==> config.mk <==
export PLATFORM = ihp-sg13g2
export DESIGN_NAME = count_monitor
export DESIGN_NICKNAME = d
export VERILOG_FILES = /design/src/rtl/count_monitor.sv
export SDC_FILE = /design/constraint.sdc
export NUM_CORES = 1
export LEC_CHECK = 0
export ABC_AREA = 0
export BUFFER_PORTS_ARGS = -buffer_cell sg13g2_buf_2
export CORE_MARGIN = 25
export CORE_UTILIZATION = 35
export CTS_BUF_LIST = sg13g2_buf_4
export DETAILED_ROUTE_END_ITERATION = 8
export PLACE_DENSITY = 0.58
export REMOVE_ABC_BUFFERS = 1
export SETUP_SLACK_MARGIN = 0.3
export SLEW_MARGIN = 30
export SYNTH_ARGS = -nofsm -noshare
export SYNTH_HDL_FRONTEND = slang
export SYNTH_SLANG_ARGS = --single-unit
==> constraint.sdc <==
create_clock -name clk_i -period 3.3 [get_ports clk_i]
set_input_delay 0.66 -clock clk_i [delete_from_list [all_inputs] [get_ports clk_i]]
set_output_delay 0.66 -clock clk_i [all_outputs]
set_load 0.005 [all_outputs]
==> src/rtl/count_monitor.sv <==
// count_monitor: checks that a 4-bit counter steps by +1 mod 16, counts wraps,
// flags a programmable match value and queues wrap/error events in a 2-entry FIFO.
module count_monitor #(
  parameter int unsigned WRAP_W = 8
) (
  input  logic              clk_i,
  input  logic              rst_i,
  input  logic [3:0]        count_i,
  input  logic              enable_i,
  input  logic [3:0]        match_val_i,
  input  logic              clr_err_i,
  output logic              match_pulse_o,
  output logic [WRAP_W-1:0] wrap_count_o,
  output logic              step_err_o,
  output logic              overflow_o,
  output logic              evt_valid_o,
  input  logic              evt_ready_i,
  output logic [4:0]        evt_data_o
);

  typedef enum logic [0:0] {StIdle, StTrack} state_e;

  state_e            state_q, state_d;
  logic [3:0]        prev_q, prev_d;
  logic              match_q, match_d;
  logic [WRAP_W-1:0] wrap_q, wrap_d;
  logic              err_q, err_d;
  logic              ovf_q, ovf_d;

  logic [4:0]        mem_q [2];
  logic              wr_ptr_q, rd_ptr_q;
  logic [1:0]        cnt_q, cnt_d;

  logic [3:0]        exp_cnt;
  logic              push, pop, full, do_push, drop, set_err;
  logic [4:0]        push_data;

  assign exp_cnt = prev_q + 4'd1;
  assign full    = (cnt_q == 2'd2);
  assign pop     = evt_valid_o & evt_ready_i;
  // A push into a full FIFO still lands if the head leaves on the same edge.
  assign do_push = push & (~full | pop);
  assign drop    = push & full & ~pop;

  // Tracking FSM, step check, wrap counting and sticky flags.
  always_comb begin
    state_d   = state_q;
    prev_d    = prev_q;
    wrap_d    = wrap_q;
    push      = 1'b0;
    push_data = 5'd0;
    set_err   = 1'b0;
    match_d   = enable_i && (count_i == match_val_i);
    unique case (state_q)
      StIdle: begin
        if (enable_i) begin
          prev_d  = count_i;
          state_d = StTrack;
        end
      end
      StTrack: begin
        if (enable_i) begin
          prev_d = count_i;
          if (count_i == exp_cnt) begin
            if (prev_q == 4'd15) begin
              push      = 1'b1;
              push_data = {1'b0, count_i};
              if (wrap_q != {WRAP_W{1'b1}}) begin
                wrap_d = wrap_q + WRAP_W'(1);
              end
            end
          end else begin
            push      = 1'b1;
            push_data = {1'b1, count_i};
            set_err   = 1'b1;
          end
        end else begin
          state_d = StIdle;
        end
      end
      default: state_d = StIdle;
    endcase
    // Set wins over a simultaneous clear.
    err_d = set_err | (err_q & ~clr_err_i);
    ovf_d = drop | (ovf_q & ~clr_err_i);
  end

  // FIFO occupancy next-state.
  always_comb begin
    cnt_d = cnt_q;
    unique case ({do_push, pop})
      2'b10:   cnt_d = cnt_q + 2'd1;
      2'b01:   cnt_d = cnt_q - 2'd1;
      default: cnt_d = cnt_q;
    endcase
  end

  // Control and status registers.
  always_ff @(posedge clk_i or posedge rst_i) begin
    if (rst_i) begin
      state_q <= StIdle;
      prev_q  <= 4'd0;
      match_q <= 1'b0;
      wrap_q  <= '0;
      err_q   <= 1'b0;
      ovf_q   <= 1'b0;
    end else begin
      state_q <= state_d;
      prev_q  <= prev_d;
      match_q <= match_d;
      wrap_q  <= wrap_d;
      err_q   <= err_d;
      ovf_q   <= ovf_d;
    end
  end

  // Event FIFO storage and pointers.
  always_ff @(posedge clk_i or posedge rst_i) begin
    if (rst_i) begin
      mem_q[0] <= 5'd0;
      mem_q[1] <= 5'd0;
      wr_ptr_q <= 1'b0;
      rd_ptr_q <= 1'b0;
      cnt_q    <= 2'd0;
    end else begin
      if (do_push) begin
        mem_q[wr_ptr_q] <= push_data;
        wr_ptr_q        <= ~wr_ptr_q;
      end
      if (pop) begin
        rd_ptr_q <= ~rd_ptr_q;
      end
      cnt_q <= cnt_d;
    end
  end

  assign match_pulse_o = match_q;
  assign wrap_count_o  = wrap_q;
  assign step_err_o    = err_q;
  assign overflow_o    = ovf_q;
  assign evt_valid_o   = (cnt_q != 2'd0);
  assign evt_data_o    = mem_q[rd_ptr_q];

endmodule

==> ihp-sg13g2_excerpts/config.mk <==
# Some lines of ihp-sg13g2/config.mk
# The design's config.mk overrides what is set with ?=.
export DONT_USE_CELLS += \
sg13g2_lgcp_1 \
sg13g2_sighold \
sg13g2_slgcp_1 \
sg13g2_dfrbp_2
export IO_PLACER_V ?= Metal2
export IO_PLACER_H ?= Metal3
export MIN_ROUTING_LAYER    ?= Metal2
export MAX_ROUTING_LAYER    ?= Metal5
==> ihp-sg13g2_excerpts/tech.lef <==
# Some lines of ihp-sg13g2/lef/sg13g2_tech.lef
LAYER Metal2
  TYPE ROUTING ;
  DIRECTION VERTICAL ;
  PITCH 0.48 ;
  WIDTH 0.20 ;
END Metal2
LAYER Metal3
  TYPE ROUTING ;
  DIRECTION HORIZONTAL ;
  PITCH 0.42 ;
  WIDTH 0.20 ;
END Metal3
LAYER Metal4
  TYPE ROUTING ;
  DIRECTION VERTICAL ;
  PITCH 0.48 ;
  WIDTH 0.20 ;
END Metal4
LAYER Metal5
  TYPE ROUTING ;
  DIRECTION HORIZONTAL ;
  PITCH 0.42 ;
  WIDTH 0.20 ;
END Metal5
# Some lines of ihp-sg13g2/lef/sg13g2_stdcell.lef
SITE CoreSite
  CLASS CORE ;
  SIZE 0.48 BY 3.78 ;
END CoreSite
==> ihp-sg13g2_excerpts/setRC.tcl <==
# Some lines of ihp-sg13g2/setRC.tcl
# Resistance in kohm and capacitance in pF, per um of wire. Final timing uses extracted values instead.
set_layer_rc -layer Metal2 -resistance 2.53519E-03 -capacitance 1.69121E-04
set_layer_rc -layer Metal3 -resistance 1.54329E-03 -capacitance 1.82832E-04
set_layer_rc -layer Metal4 -resistance 6.31424E-04 -capacitance 1.66454E-04
set_layer_rc -layer Metal5 -resistance 6.84051E-04 -capacitance 8.57431E-05
set_wire_rc -signal -resistance 2.07259E-03 -capacitance 1.73072E-04
set_wire_rc -clock -resistance 2.48603E-03 -capacitance 1.44812E-04
==> ihp-sg13g2_excerpts/cells.lib <==
/* Parts of the Liberty data used for synthesis and timing (excerpt, values as in the source). It
   holds, for a selection of cell families, the type with the most total area after synthesis (run
   1). It also covers part of the worst setup path after synthesis (run 1). Delay tables are given
   for some arcs of that path. Where several tables fit an arc's edges, the slowest sets its delay;
   tables that set no delay on this path are left out. Further tables are examples, with their first
   few index points only. Other cells, attributes and tables are omitted. */
/* ihp-sg13g2/lib/sg13g2_stdcell_typ_1p20V_25C.lib */
library (sg13g2_stdcell_typ_1p20V_25C) {
  delay_model : table_lookup;
  capacitive_load_unit (1,pf);
  leakage_power_unit : "1pW";
  time_unit : "1ns";
  voltage_unit : "1V";
  input_threshold_pct_fall : 50;
  input_threshold_pct_rise : 50;
  nom_temperature : 25;
  nom_voltage : 1.2;
  output_threshold_pct_fall : 50;
  output_threshold_pct_rise : 50;
  slew_lower_threshold_pct_fall : 20;
  slew_lower_threshold_pct_rise : 20;
  slew_upper_threshold_pct_fall : 80;
  slew_upper_threshold_pct_rise : 80;
  operating_conditions (sg13g2_stdcell_typ_1p20V_25C) {
    process : 1;
    temperature : 25;
    voltage : 1.2;
  }
  power_lut_template (POWER_7x7ds1) {
    variable_1 : input_transition_time;
    variable_2 : total_output_net_capacitance;
  }
  lu_table_template (TIMING_DELAY_7x7ds1) {
    variable_1 : input_net_transition;
    variable_2 : total_output_net_capacitance;
  }
  power_lut_template (passive_POWER_7x1ds1) {
    variable_1 : input_transition_time;
  }
  cell (sg13g2_a221oi_1) {
    area : 14.5152;
    pin (Y) {
      direction : "output";
      function : "!((A1*A2)+(B1*B2)+C1)";
      timing () {
        related_pin : "B2";
        timing_sense : negative_unate;
        timing_type : combinational;
        when : "(A1 * !A2 * B1 * !C1)";
        cell_rise (TIMING_DELAY_7x7ds1) {
          index_1 ("0.0186, 0.0966, 0.174, 0.3294, 0.6408, 1.263, 2.5074");
          index_2 ("0.001, 0.0234, 0.039, 0.0648, 0.108, 0.18, 0.3");
          values ( \
            "0.107336, 0.3069, 0.444153, 0.670791, 1.05023, 1.68157, 2.73412", \
            "0.136267, 0.33759, 0.475176, 0.70241, 1.08132, 1.71433, 2.76564", \
            "0.157489, 0.364341, 0.502094, 0.729024, 1.10886, 1.74051, 2.79396", \
            "0.190059, 0.415989, 0.55627, 0.784059, 1.16386, 1.79589, 2.8489", \
            "0.23475, 0.5061, 0.657984, 0.894278, 1.27707, 1.90975, 2.9628", \
            "0.292029, 0.639331, 0.81966, 1.08393, 1.48967, 2.13348, 3.18669", \
            "0.375875, 0.83052, 1.06028, 1.38107, 1.84952, 2.54799, 3.6347" \
          );
        }
      }
    }
    pin (A1) {
      direction : "input";
      capacitance : 0.00296655;
    }
    pin (A2) {
      direction : "input";
      capacitance : 0.00300247;
    }
    pin (B1) {
      direction : "input";
      capacitance : 0.00292453;
    }
    pin (B2) {
      direction : "input";
      capacitance : 0.00302059;
    }
    pin (C1) {
      direction : "input";
      capacitance : 0.0028559;
    }
  }
  cell (sg13g2_dfrbpq_1) {
    area : 48.9888;
    cell_leakage_power : 510.516;
    pin (Q) {
      direction : "output";
      function : "IQ";
    }
    pin (CLK) {
      direction : "input";
      capacitance : 0.00276968;
      internal_power () {
        rise_power (passive_POWER_7x1ds1) {
          index_1 ("0.0186, 0.0966");
          values ( \
            "0.0110468, 0.0106605" \
          );
        }
      }
    }
    pin (D) {
      direction : "input";
      capacitance : 0.00141962;
    }
    pin (RESET_B) {
      direction : "input";
      capacitance : 0.00508666;
    }
    ff (IQ,IQN) {
      clear : "RESET_B'";
      clocked_on : "CLK";
      next_state : "D";
    }
  }
  cell (sg13g2_mux2_1) {
    area : 18.144;
    cell_leakage_power : 246.339;
    pin (X) {
      direction : "output";
      function : "(!S*A0)+(S*A1)";
      timing () {
        related_pin : "S";
        timing_sense : negative_unate;
        timing_type : combinational;
        when : "(A0 * !A1)";
        cell_fall (TIMING_DELAY_7x7ds1) {
          index_1 ("0.0186, 0.0966, 0.174, 0.3294, 0.6408, 1.263, 2.5074");
          index_2 ("0.001, 0.0234, 0.039, 0.0648, 0.108, 0.18, 0.3");
          values ( \
            "0.138607, 0.204684, 0.240811, 0.299048, 0.395457, 0.555442, 0.821987", \
            "0.171992, 0.237997, 0.274246, 0.332492, 0.428918, 0.58914, 0.855724", \
            "0.193266, 0.259153, 0.295551, 0.353757, 0.450214, 0.610351, 0.876965", \
            "0.223782, 0.289763, 0.326061, 0.384371, 0.480781, 0.640974, 0.90745", \
            "0.268417, 0.334422, 0.370815, 0.429111, 0.525507, 0.685743, 0.952196", \
            "0.330238, 0.396961, 0.433315, 0.491585, 0.588106, 0.748273, 1.01484", \
            "0.412935, 0.481315, 0.517845, 0.576458, 0.672935, 0.833431, 1.0999" \
          );
        }
      }
      internal_power () {
        related_pin : "S";
        rise_power (POWER_7x7ds1) {
          index_1 ("0.0186, 0.0966, 0.174");
          index_2 ("0.001, 0.0234, 0.039");
          values ( \
            "0.00907677, 0.00945737, 0.00948487", \
            "0.00898543, 0.00934673, 0.00940513", \
            "0.00895423, 0.00924473, 0.00930633" \
          );
        }
      }
    }
    pin (A0) {
      direction : "input";
      capacitance : 0.00278055;
    }
    pin (A1) {
      direction : "input";
      capacitance : 0.00288461;
    }
    pin (S) {
      direction : "input";
      capacitance : 0.00505031;
    }
  }
  cell (sg13g2_nor2b_1) {
    area : 9.072;
    pin (Y) {
      direction : "output";
      function : "!(A+!B_N)";
      timing () {
        related_pin : "B_N";
        timing_sense : positive_unate;
        timing_type : combinational;
        cell_fall (TIMING_DELAY_7x7ds1) {
          index_1 ("0.0186, 0.0966, 0.174, 0.3294, 0.6408, 1.263, 2.5074");
          index_2 ("0.001, 0.0234, 0.039, 0.0648, 0.108, 0.18, 0.3");
          values ( \
            "0.0589287, 0.112919, 0.147915, 0.205441, 0.3015, 0.46138, 0.72774", \
            "0.0923238, 0.147495, 0.182569, 0.240117, 0.336242, 0.49602, 0.762228", \
            "0.113054, 0.169206, 0.204346, 0.261917, 0.358008, 0.517771, 0.78403", \
            "0.141796, 0.200574, 0.23575, 0.293502, 0.38953, 0.549345, 0.81555", \
            "0.180153, 0.243676, 0.279303, 0.336598, 0.432651, 0.592597, 0.858562", \
            "0.227179, 0.300972, 0.337455, 0.394904, 0.490573, 0.650177, 0.915576", \
            "0.280666, 0.371576, 0.412031, 0.471462, 0.567971, 0.728887, 0.994759" \
          );
        }
      }
    }
    pin (A) {
      direction : "input";
      capacitance : 0.00292348;
    }
    pin (B_N) {
      direction : "input";
      capacitance : 0.00226593;
    }
  }
  cell (sg13g2_xnor2_1) {
    area : 14.5152;
    cell_leakage_power : 194.767;
    pin (Y) {
      direction : "output";
      function : "!(A^B)";
    }
    pin (A) {
      direction : "input";
      capacitance : 0.00562179;
    }
    pin (B) {
      direction : "input";
      capacitance : 0.00508831;
    }
  }
}
### Use of the excerpt's cells after synthesis (run 1)

Cells by type:

| cell | count | area of all instances (µm²) |
|---|---|---|
| dfrbpq_1 | 30 | 1,469.7 |
| mux2_1 | 18 | 326.6 |
| xnor2_1 | 9 | 130.6 |
| nor2b_1 | 3 | 27.2 |
| a221oi_1 | 1 | 14.5 |
| other types (22) | 84 | 792.9 |
| all cells | 145 | 2,761.5 |

### Slew, load and delay along the worst setup path after synthesis (run 1)

OpenSTA, ideal clock, no wires.

| start of the path | value |
|---|---|
| path type | in2reg |
| input arrival | 0.6600 ns |

Arcs:

| cell | pins | edges | input transition (ns) | fanout | load (pF) | arc delay (ns) | arrival at the output (ns) |
|---|---|---|---|---|---|---|---|
| nand2b_1 | B -> Y | rise -> fall | 0.0000 | 2 | 0.0052 | 0.0496 | 0.7096 |
| nor2b_1 | B_N -> Y | fall -> fall | 0.0463 | 1 | 0.0030 | 0.0755 | 0.7851 |
| a221oi_1 | B2 -> Y | fall -> rise | 0.0306 | 4 | 0.0152 | 0.2381 | 1.0233 |
| a21oi_2 | A1 -> Y | rise -> fall | 0.2557 | 7 | 0.0274 | 0.1794 | 1.2027 |
| nor3_2 | C -> Y | fall -> rise | 0.1349 | 5 | 0.0255 | 0.1949 | 1.3976 |
| mux2_1 | S -> X | rise -> fall | 0.2027 | 1 | 0.0014 | 0.2002 | 1.5978 |

| at the end point | value |
|---|---|
| arrival | 1.5978 ns |
| required time | 3.1780 ns |
| setup slack | 1.5802 ns |

==> results of run 1 <==
final timing paths:
kind	from	to	slack [ns]
setup / recovery	count_i[2]	mem_q[1]	1.54
hold reg to reg	step_err_o	step_err_o	0.29
max in group asynchronous	rst_i	prev_q[1]	2.06
hold / removal	step_err_o	step_err_o	0.29
setup reg to reg	prev_q[0]	mem_q[1]	1.80
min in group asynchronous	rst_i	mem_q[2]	0.74
through the flow:
stage	cell area [µm²]	util, %	power [W]
after floorplan	2747	-	0.0007275
after global placement	3039	39.58	0.0007839
after detailed placement	3039	39.58	0.0007869
after CTS	3181	41.42	0.0009725
after global routing	3181	41.42	0.001012
final	3181	41.42	0.0009611
power by group through the flow:
stage | Sequential [W] | Combinational [W] | Clock (W)
after global placement | 0.000622 | 0.000162 | 0
after detailed placement | 0.000623 | 0.000164 | 0
after floorplan | 0.000612 | 0.000115 | 0
final | 0.000616 | 0.000161 | 0.000184
after CTS | 0.000618 | 0.000165 | 0.000190
after global routing | 0.000624 | 0.000179 | 0.000209
cells in the final DEF, fill, tap and decap left out:
cell and instances:
dfrbpq_1 30, buf_2 29, mux2_1 18, inv_1 13, nand2_1 13, xnor2_1 9, buf_4 9, nor2_1 8
o21ai_1 7, nand2b_1 5, and2_1 4, nand3_1 4, nor3_1 4, xor2_1 4, buf_1 4, nor2b_1 3
and4_2 2, or2_1 2, nand3b_1 2, nor4_1 2, and3_1 2, nand4_1 2, nor3_2 2, mux2_2 2
a21oi_1 2, a21o_1 2, a221oi_1 1, and4_1 1, a21oi_2 1
area by class of cell:
type | instances | area [µm²]
clock inverters | 2 | 10.89
flip-flops and latches | 30 | 1470
repair buffers | 33 | 292.1
multi-input cells | 102 | 1217
fillers | 485 | 4498
clock buffers | 9 | 130.6
inverters | 11 | 59.88
worst min-delay path, delay by kind of cell, from the launching register on:
family          cells  cell delay [ns]
flops               1             0.18
compound gates      1             0.05
buf+inv             1             0.03
sequential cells by signal, indices dropped and copies added (netlist names):
signal and cells:
cnt_q 2, state_q 1, rd_ptr_q 1, wrap_count_o 8
mem_q 10, step_err_o 1, match_pulse_o 1, wr_ptr_q 1
overflow_o 1, prev_q 4
per-layer routing:
layer,vias up,routed length [µm]
Metal1,605,-
Metal2,466,2392
Metal3,18,2162
Metal4,0,101
Metal5,-,0
cells by family after synthesis:
family	Yosys count	synth area share, %
simple gates	56	19.05
flops	30	53.22
mux	20	13.27
compound gates	13	4.928
xor+xnor	13	6.833
buf+inv	13	2.694
==> impl_metrics.json, run 1 <==
{
  "outcome": "finished, final reports clean",
  "crit_type": "in -> reg",
  "slew_headroom_pct": 85.91,
  "cp_top_family": "compound AO/OA/AOI/OAI gates",
  "rsz0062_at_grt": "false",
  "place_inst": 176,
  "use_metal4_pct": 0,
  "cp_max_fo": 7,
  "grtUsagemetal3_pct": 5.556,
  "drv_fanout": 0,
  "p_leak_nw": 293.6,
  "clockRootBuffer": "buf_4",
  "numCtsBuffers": 9,
  "power_density_nw_per_um2": 302.2,
  "worst_slack_ns": 1.540,
  "grt_pass1_vias": 1144,
  "core_area_um2": 7679,
  "antenna_found_initial": 0,
  "reg2reg_depth": 6,
  "diodes": 0,
  "cts_tree": "done",
  "finClkSkew_ns": 0.004759,
  "min_path_cells": 2,
  "critPathRequiredTime_ns": 3.41,
  "worstSetupEndpointType": "register",
  "fin_crit_sh_pct": 53.35,
  "grt_pass1_wl_um": 7365,
  "drv_cap": 0,
  "seq_power_share_pct": 64.1,
  "fmax_mhz": 568.0,
  "hp-class": "reg -> reg",
  "drive_gt1_share_pct": 24.06,
  "start_kind": "input port",
  "synthDistinctLibCells": 27,
  "pre_cts_slack_ns": 1.303,
  "hold_buffers": 0,
  "gp_congestion": 0.4955,
  "ant_nets": 0,
  "critPathArrivalTime_ns": 1.87,
  "die_h_um": 138.8,
  "pwr-share-comb_pct": 16.7,
  "worst_slew_pin_slew_ns": 0.3534,
  "power.share.clock_pct": 19.1,
  "intPower_w": 0.0007852,
  "drc": 0,
  "die_x_um": 138.8,
  "final-hold-violation-count": 0,
  "synth_top_cell_area_share_pct": 53.22,
  "synth.avg_cell_area_um2": 19.04,
  "port_buffers": 29,
  "cp_cell_sequence": "buf_2, nand2b_1, nor2b_1, a221oi_1, a21oi_2, nor3_2, mux2_1",
  "cts.path.max_buffers": 2,
  "first_pass_iters": 4,
  "path_clk_slew_ns": 0.04,
  "max_stage_delay_ns": 0.28,
  "grtUsagemetal2_pct": 9.202,
  "num_vias": 1089,
  "syn2layout_area_growth_pct": 15.18,
  "dp_hpwl_um": 3727,
  "ys_warn_count": 1,
  "crit_cells": 7,
  "path_buf_inv": 1,
  "yosys-top-cells-area": "dfrbpq_1 (53%), mux2_1 (12%), xnor2_1 (4.7%), nand2_1 (3.4%), o21ai_1 (2.3%)",
  "grt_max_degree": 9,
  "drtIter0Drc": 56,
  "worst_path_max_delay_cell": "a221oi_1",
  "finalSetupTns_ns": 0,
  "cts.htree.levels": 3,
  "postSynthRegisterBits": 30,
  "setup_viol": 0,
  "nWellTaps": 0,
  "swShare_pct": 18.28,
  "yosysTopAreaCell": "dfrbpq_1",
  "final_max_slew_viol_count": 0,
  "cts_sinks": 30,
  "syn-cell-area_um2": 2762,
  "ys.flop_type": "dfrbpq_1",
  "synth_cells": 145,
  "irDropWorstVdd_v": 0.002302,
  "fin_nets": 200,
  "avgRoutedWirePerCell_um": 24.89,
  "whs_ns": 0.2939,
  "netlist_top_cells_count": "dfrbpq_1 (30), mux2_1 (18), nand2_1 (13)",
  "grt.total_usage_pct": 3.587,
  "cts_resized": 0,
  "grt.overflow.total": 0,
  "ioPinCount": 30,
  "rows": 23,
  "final_cells": 187,
  "cts_setup_buffers": 0,
  "timing.final.crit_period_ns": 1.760,
  "via_per_inst": 5.824,
  "dieArea_um2": 19270,
  "routed_wl_um": 4655,
  "worstSkewPairLatency_ns": 0.22,
  "initial_core_util_pct": 35.96,
  "power_switching_w": 0.0001757,
  "yosysMostFrequentCell": "dfrbpq_1",
  "top_usage_layer": "Metal2",
  "seq_area_frac_synth_pct": 53.22
}
(Power assumes the default switching activity.)
==> inputs of run 2 (changes only) <==
- clock period: 3.3 -> 1.76 ns (I/O delays scaled with it)
==> impl_metrics.json, run 2 (synthesized netlist as in run 1, its figures left out) <==
{
  "largest_reg_flops": 10,
  "rows": 23,
  "numCtsBuffers": 9,
  "setup_viol": 0,
  "worstSetupEndpointType": "register",
  "critPathRequiredTime_ns": 1.86,
  "grt_pass1_vias": 1217,
  "worst_slack_ns": 0.3838,
  "final_cell_mix": "buf_2 (31), dfrbpq_1 (30), mux2_1 (18)",
  "wl_metal2_um": 2572,
  "outcome": "finished, final reports clean",
  "cts.path.max_buffers": 2,
  "layout_commonest_cell": "buf_2",
  "pre_cts_slack_ns": 0.1528,
  "die_x_um": 138.8,
  "ant_nets": 0,
  "cts_sinks": 30,
  "p_leak_nw": 292.2,
  "ioPinCount": 30,
  "cts_tree": "done",
  "cts.htree.levels": 3,
  "cts_resized": 0,
  "power_density_nw_per_um2": 560.9,
  "num_vias": 1150,
  "grt.total_usage_pct": 3.669,
  "gp_congestion": 0.4959,
  "final_cells": 194,
  "finClkSkew_ns": 0.005073,
  "slew_headroom_pct": 87.42,
  "dp_hpwl_um": 3784,
  "via_per_inst": 5.928,
  "fmax_mhz": 726.6,
  "path_clk_slew_ns": 0.04,
  "reg2reg_depth": 7,
  "whs_endpoint": "step_err_o",
  "nWellTaps": 0,
  "nFillCells": 476,
  "drtIter0Drc": 66,
  "syn2layout_area_growth_pct": 18.33,
  "wl_metal3_um": 2233,
  "worst_slew_pin_slew_ns": 0.3154,
  "drive_gt1_share_pct": 25.26,
  "final-hold-violation-count": 0,
  "regArea_um2": 1470,
  "grt_max_degree": 9,
  "placed_area_um2": 3055,
  "hp-class": "in -> reg",
  "fin_nets": 207,
  "fin_crit_sh_pct": 78.19,
  "drv_fanout": 0,
  "initial_core_util_pct": 35.96,
  "final_util_pct": 42.56,
  "r2r_setup_slack_ns": 0.38,
  "grt_pass1_wl_um": 7689,
  "drv_cap": 0,
  "first_pass_iters": 4,
  "drc": 0,
  "diodes": 0,
  "place_inst": 178,
  "wl_metal4_um": 27,
  "crit_type": "reg -> reg",
  "irDropWorstVdd_v": 0.002090,
  "start_kind": "register",
  "cp_max_fo": 7,
  "dieArea_um2": 19270,
  "worstSkewPairLatency_ns": 0.22,
  "min_path_cells": 2,
  "regMostFlops": "mem_q",
  "port_buffers": 29,
  "timing.final.crit_period_ns": 1.376,
  "r2r-end": "mem_q[3]",
  "finalSetupTns_ns": 0,
  "die_h_um": 138.8,
  "avgRoutedWirePerCell_um": 24.91,
  "min_from": "clr_err_i",
  "grt.overflow.total": 0,
  "final_max_slew_viol_count": 0,
  "core_area_um2": 7679,
  "multi_input_area_um2": 1217,
  "routed_wl_um": 4833,
  "rr_startpoint": "prev_q[0]",
  "clockRootBuffer": "buf_4",
  "finalInstanceArea_um2": 3268,
  "antenna_found_initial": 0,
  "critPathArrivalTime_ns": 1.48,
  "rsz0062_at_grt": "true"
}
==> run 2: cell types whose count changed in the layout (fill, tap and decap cells not counted) <==
cell   previous run  this run
buf_1             4         7
buf_2            29        31
buf_8             0         2
==> run 2: per-layer routing <==
metal | vias to the layer above | part of all wire [%] | track usage, %
Metal4 | 0 | 0.56 | 0
Metal1 | 619 | - | -
Metal3 | 10 | 46 | 6.137
Metal2 | 521 | 53 | 8.826
Metal5 | - | 0 | 0
==> run 2: power by group <==
part           switching (W)  internal [W]
Clock               0.000157      0.000190
Combinational       0.000117      0.000213
Sequential         0.0000641       0.00109
Total               0.000338       0.00149
==> run 2: critical path, stage by stage (launching register included) <==
cell	delay (ns)
dfrbpq_1	0.25
inv_1	0.07
and4_2	0.10
a221oi_1	0.28
a21oi_2	0.16
nor3_2	0.14
buf_8	0.11
mux2_1	0.15
==> run 2: worst max-delay path by stage <==
stage | slack [ns] | start | endpoint
after floorplan | 0.35 | count_i[2] | mem_q[0]
after global placement | 0.20 | count_i[1] | mem_q[0]
after detailed placement | 0.15 | count_i[2] | mem_q[0]
after CTS | 0.34 | prev_q[0] | mem_q[3]
after global routing | 0.27 | prev_q[0] | wrap_count_o[4]
final | 0.38 | prev_q[0] | mem_q[3]
==> run 2: layout make-up <==
type,count,area share [%]
clock buffers,9,3.998
clock inverters,2,0.3331
inverters,11,1.832
multi-input cells,102,37.26
flip-flops and latches,30,44.97
repair buffers,40,11.60
==> run 2: repair_timing <==
action / 4_1_cts / 5_1_grt
setup endpoints to repair: 0 / 11
hold buffers: 0 / 0
setup buffers: 0 / 5
==> run 2: metrics by stage <==
| stage | power [W] | hold WS (ns) |
|---|---|---|
| after floorplan | 0.001364 | 0.2764 |
| after global placement | 0.001472 | 0.2798 |
| after detailed placement | 0.001479 | 0.2833 |
| after CTS | 0.001835 | 0.2668 |
| after global routing | 0.001924 | 0.2698 |
| final | 0.001833 | 0.2756 |
==> inputs of run 3 (changes only) <==
- clock period: 1.76 -> 1.4 ns (I/O delays scaled with it)
==> impl_metrics.json, run 3 (synthesized netlist as in run 1, its figures left out) <==
{
  "outcome": "finished, final reports clean",
  "intPower_w": 0.001894,
  "ant_nets": 0,
  "numCtsBuffers": 9,
  "power.share.clock_pct": 18.8,
  "p_leak_nw": 278.9,
  "fmax_mhz": 794.0,
  "cp_max_fo": 7,
  "swShare_pct": 18.97,
  "initial_core_util_pct": 35.96,
  "clockRootBuffer": "buf_4",
  "critPathArrivalTime_ns": 1.36,
  "grt_pass1_wl_um": 8445,
  "cts.path.max_buffers": 2,
  "pwr-share-comb_pct": 18.7,
  "rows": 23,
  "final_cell_mix": "buf_2 (40), dfrbpq_1 (26), buf_1 (24)",
  "wl_metal2_um": 2874,
  "setup_viol": 0,
  "fin_nets": 233,
  "die_x_um": 138.8,
  "placed_area_um2": 3201,
  "dp_hpwl_um": 4074,
  "slew_headroom_pct": 90.12,
  "rsz0062_at_grt": "true",
  "cts_sinks": 30,
  "drive_gt1_share_pct": 32.73,
  "gp_congestion": 0.4968,
  "syn2layout_area_growth_pct": 27.79,
  "irDropWorstVdd_v": 0.002848,
  "grt_pass1_vias": 1353,
  "worstSkewPairLatency_ns": 0.22,
  "final-hold-violation-count": 0,
  "core_area_um2": 7679,
  "finalInstanceArea_um2": 3529,
  "ioPinCount": 30,
  "power_switching_w": 0.0004435,
  "wl_metal4_um": 48,
  "routed_wl_um": 5319,
  "crit_type": "reg -> reg",
  "worst_slew_pin_slew_ns": 0.2476,
  "finClkSkew_ns": 0.002994,
  "cts.htree.levels": 3,
  "wl_metal3_um": 2396,
  "r2r_setup_slack_ns": 0.14,
  "drv_cap": 0,
  "largest_reg_flops": 10,
  "timing.final.crit_period_ns": 1.259,
  "avgRoutedWirePerCell_um": 24.18,
  "finalSetupTns_ns": 0,
  "drv_fanout": 0,
  "path_clk_slew_ns": 0.04,
  "diodes": 0,
  "via_per_inst": 5.655,
  "layout_commonest_cell": "buf_2",
  "num_vias": 1244,
  "regMostFlops": "mem_q",
  "drtIter0Drc": 73,
  "fin_crit_sh_pct": 89.96,
  "nWellTaps": 0,
  "drc": 0,
  "nFillCells": 464,
  "die_h_um": 138.8,
  "grt.overflow.total": 0,
  "dieArea_um2": 19270,
  "seq_power_share_pct": 62.5,
  "cts_tree": "done",
  "port_buffers": 29,
  "final_max_slew_viol_count": 0,
  "start_kind": "register",
  "power_density_nw_per_um2": 662.5,
  "grt.total_usage_pct": 3.972,
  "hp-class": "in -> reg",
  "grt_max_degree": 9,
  "critPathRequiredTime_ns": 1.50,
  "first_pass_iters": 4,
  "antenna_found_initial": 0,
  "worstSetupEndpointType": "register"
}
run 3: path summary, 6_finish.rpt:
path                                  from  cells past startpoint               to
max in group asynchronous            rst_i                      3         cnt_q[0]
max                              prev_q[0]                     10  wrap_count_o[7]
min                              clr_err_i                      2       step_err_o
max reg2reg                      prev_q[0]                     10  wrap_count_o[7]
min reg2reg                wrap_count_o[4]                      1  wrap_count_o[4]
min in group asynchronous            rst_i                      2  wrap_count_o[3]
run 3: critical path, cell delays in order (launching register included):
cell and delay [ns]:
dfrbpq_2 0.22, or2_1 0.12, o21ai_1 0.10, a221oi_1 0.09, buf_2 0.11, buf_2 0.09, nor3_2 0.09, buf_2 0.12
buf_1 0.07, nand3_1 0.10, nand2b_1 0.06
run 3: cell type report:
type,instances,area (µm²),share of cell area [%]
Clock inverter,2,10.89,0.3085
Multi-Input combinational cell,102,1265,35.84
Timing Repair Buffer,66,584.2,16.56
Clock buffer,9,130.6,3.702
Inverter,11,61.69,1.748
Sequential cell,30,1477,41.85
run 3: through the flow:
stage          instances  hold WS [ns]  setup WS, ns  power [W]  utilization (%)
4_1_cts              216        0.2010        0.1765   0.002348            44.99
2_1_floorplan        143        0.2764       0.06023   0.001715                -
5_1_grt              220        0.1835       0.08344   0.002447            45.96
6_report             220        0.2096        0.1405   0.002338            45.96
3_5_place_dp         197        0.2889      -0.01498   0.001888            41.68
3_3_place_gp         197        0.2821       0.02603   0.001877            41.68
run 3: metal layers:
| layer | GRT usage (%) | part of all wire, % |
|---|---|---|
| Metal5 | 0 | 0 |
| Metal4 | 0 | 0.90 |
| Metal3 | 6.209 | 45 |
| Metal2 | 10.12 | 54 |
run 3: repair_timing:
action                     CTS  global route
resized for setup           14             6
setup buffers                8             4
setup endpoints to repair   22            28
pin swaps                    5             6
hold buffers                 0             0
run 3: power by group through the flow:
stage | registers [W] | logic [W] | clock network, W
6_report | 0.00146 | 0.000438 | 0.000438
5_1_grt | 0.00148 | 0.000482 | 0.000487
4_1_cts | 0.00146 | 0.000437 | 0.000450
3_5_place_dp | 0.00147 | 0.000417 | 0
3_3_place_gp | 0.00147 | 0.000411 | 0
2_1_floorplan | 0.00144 | 0.000272 | 0
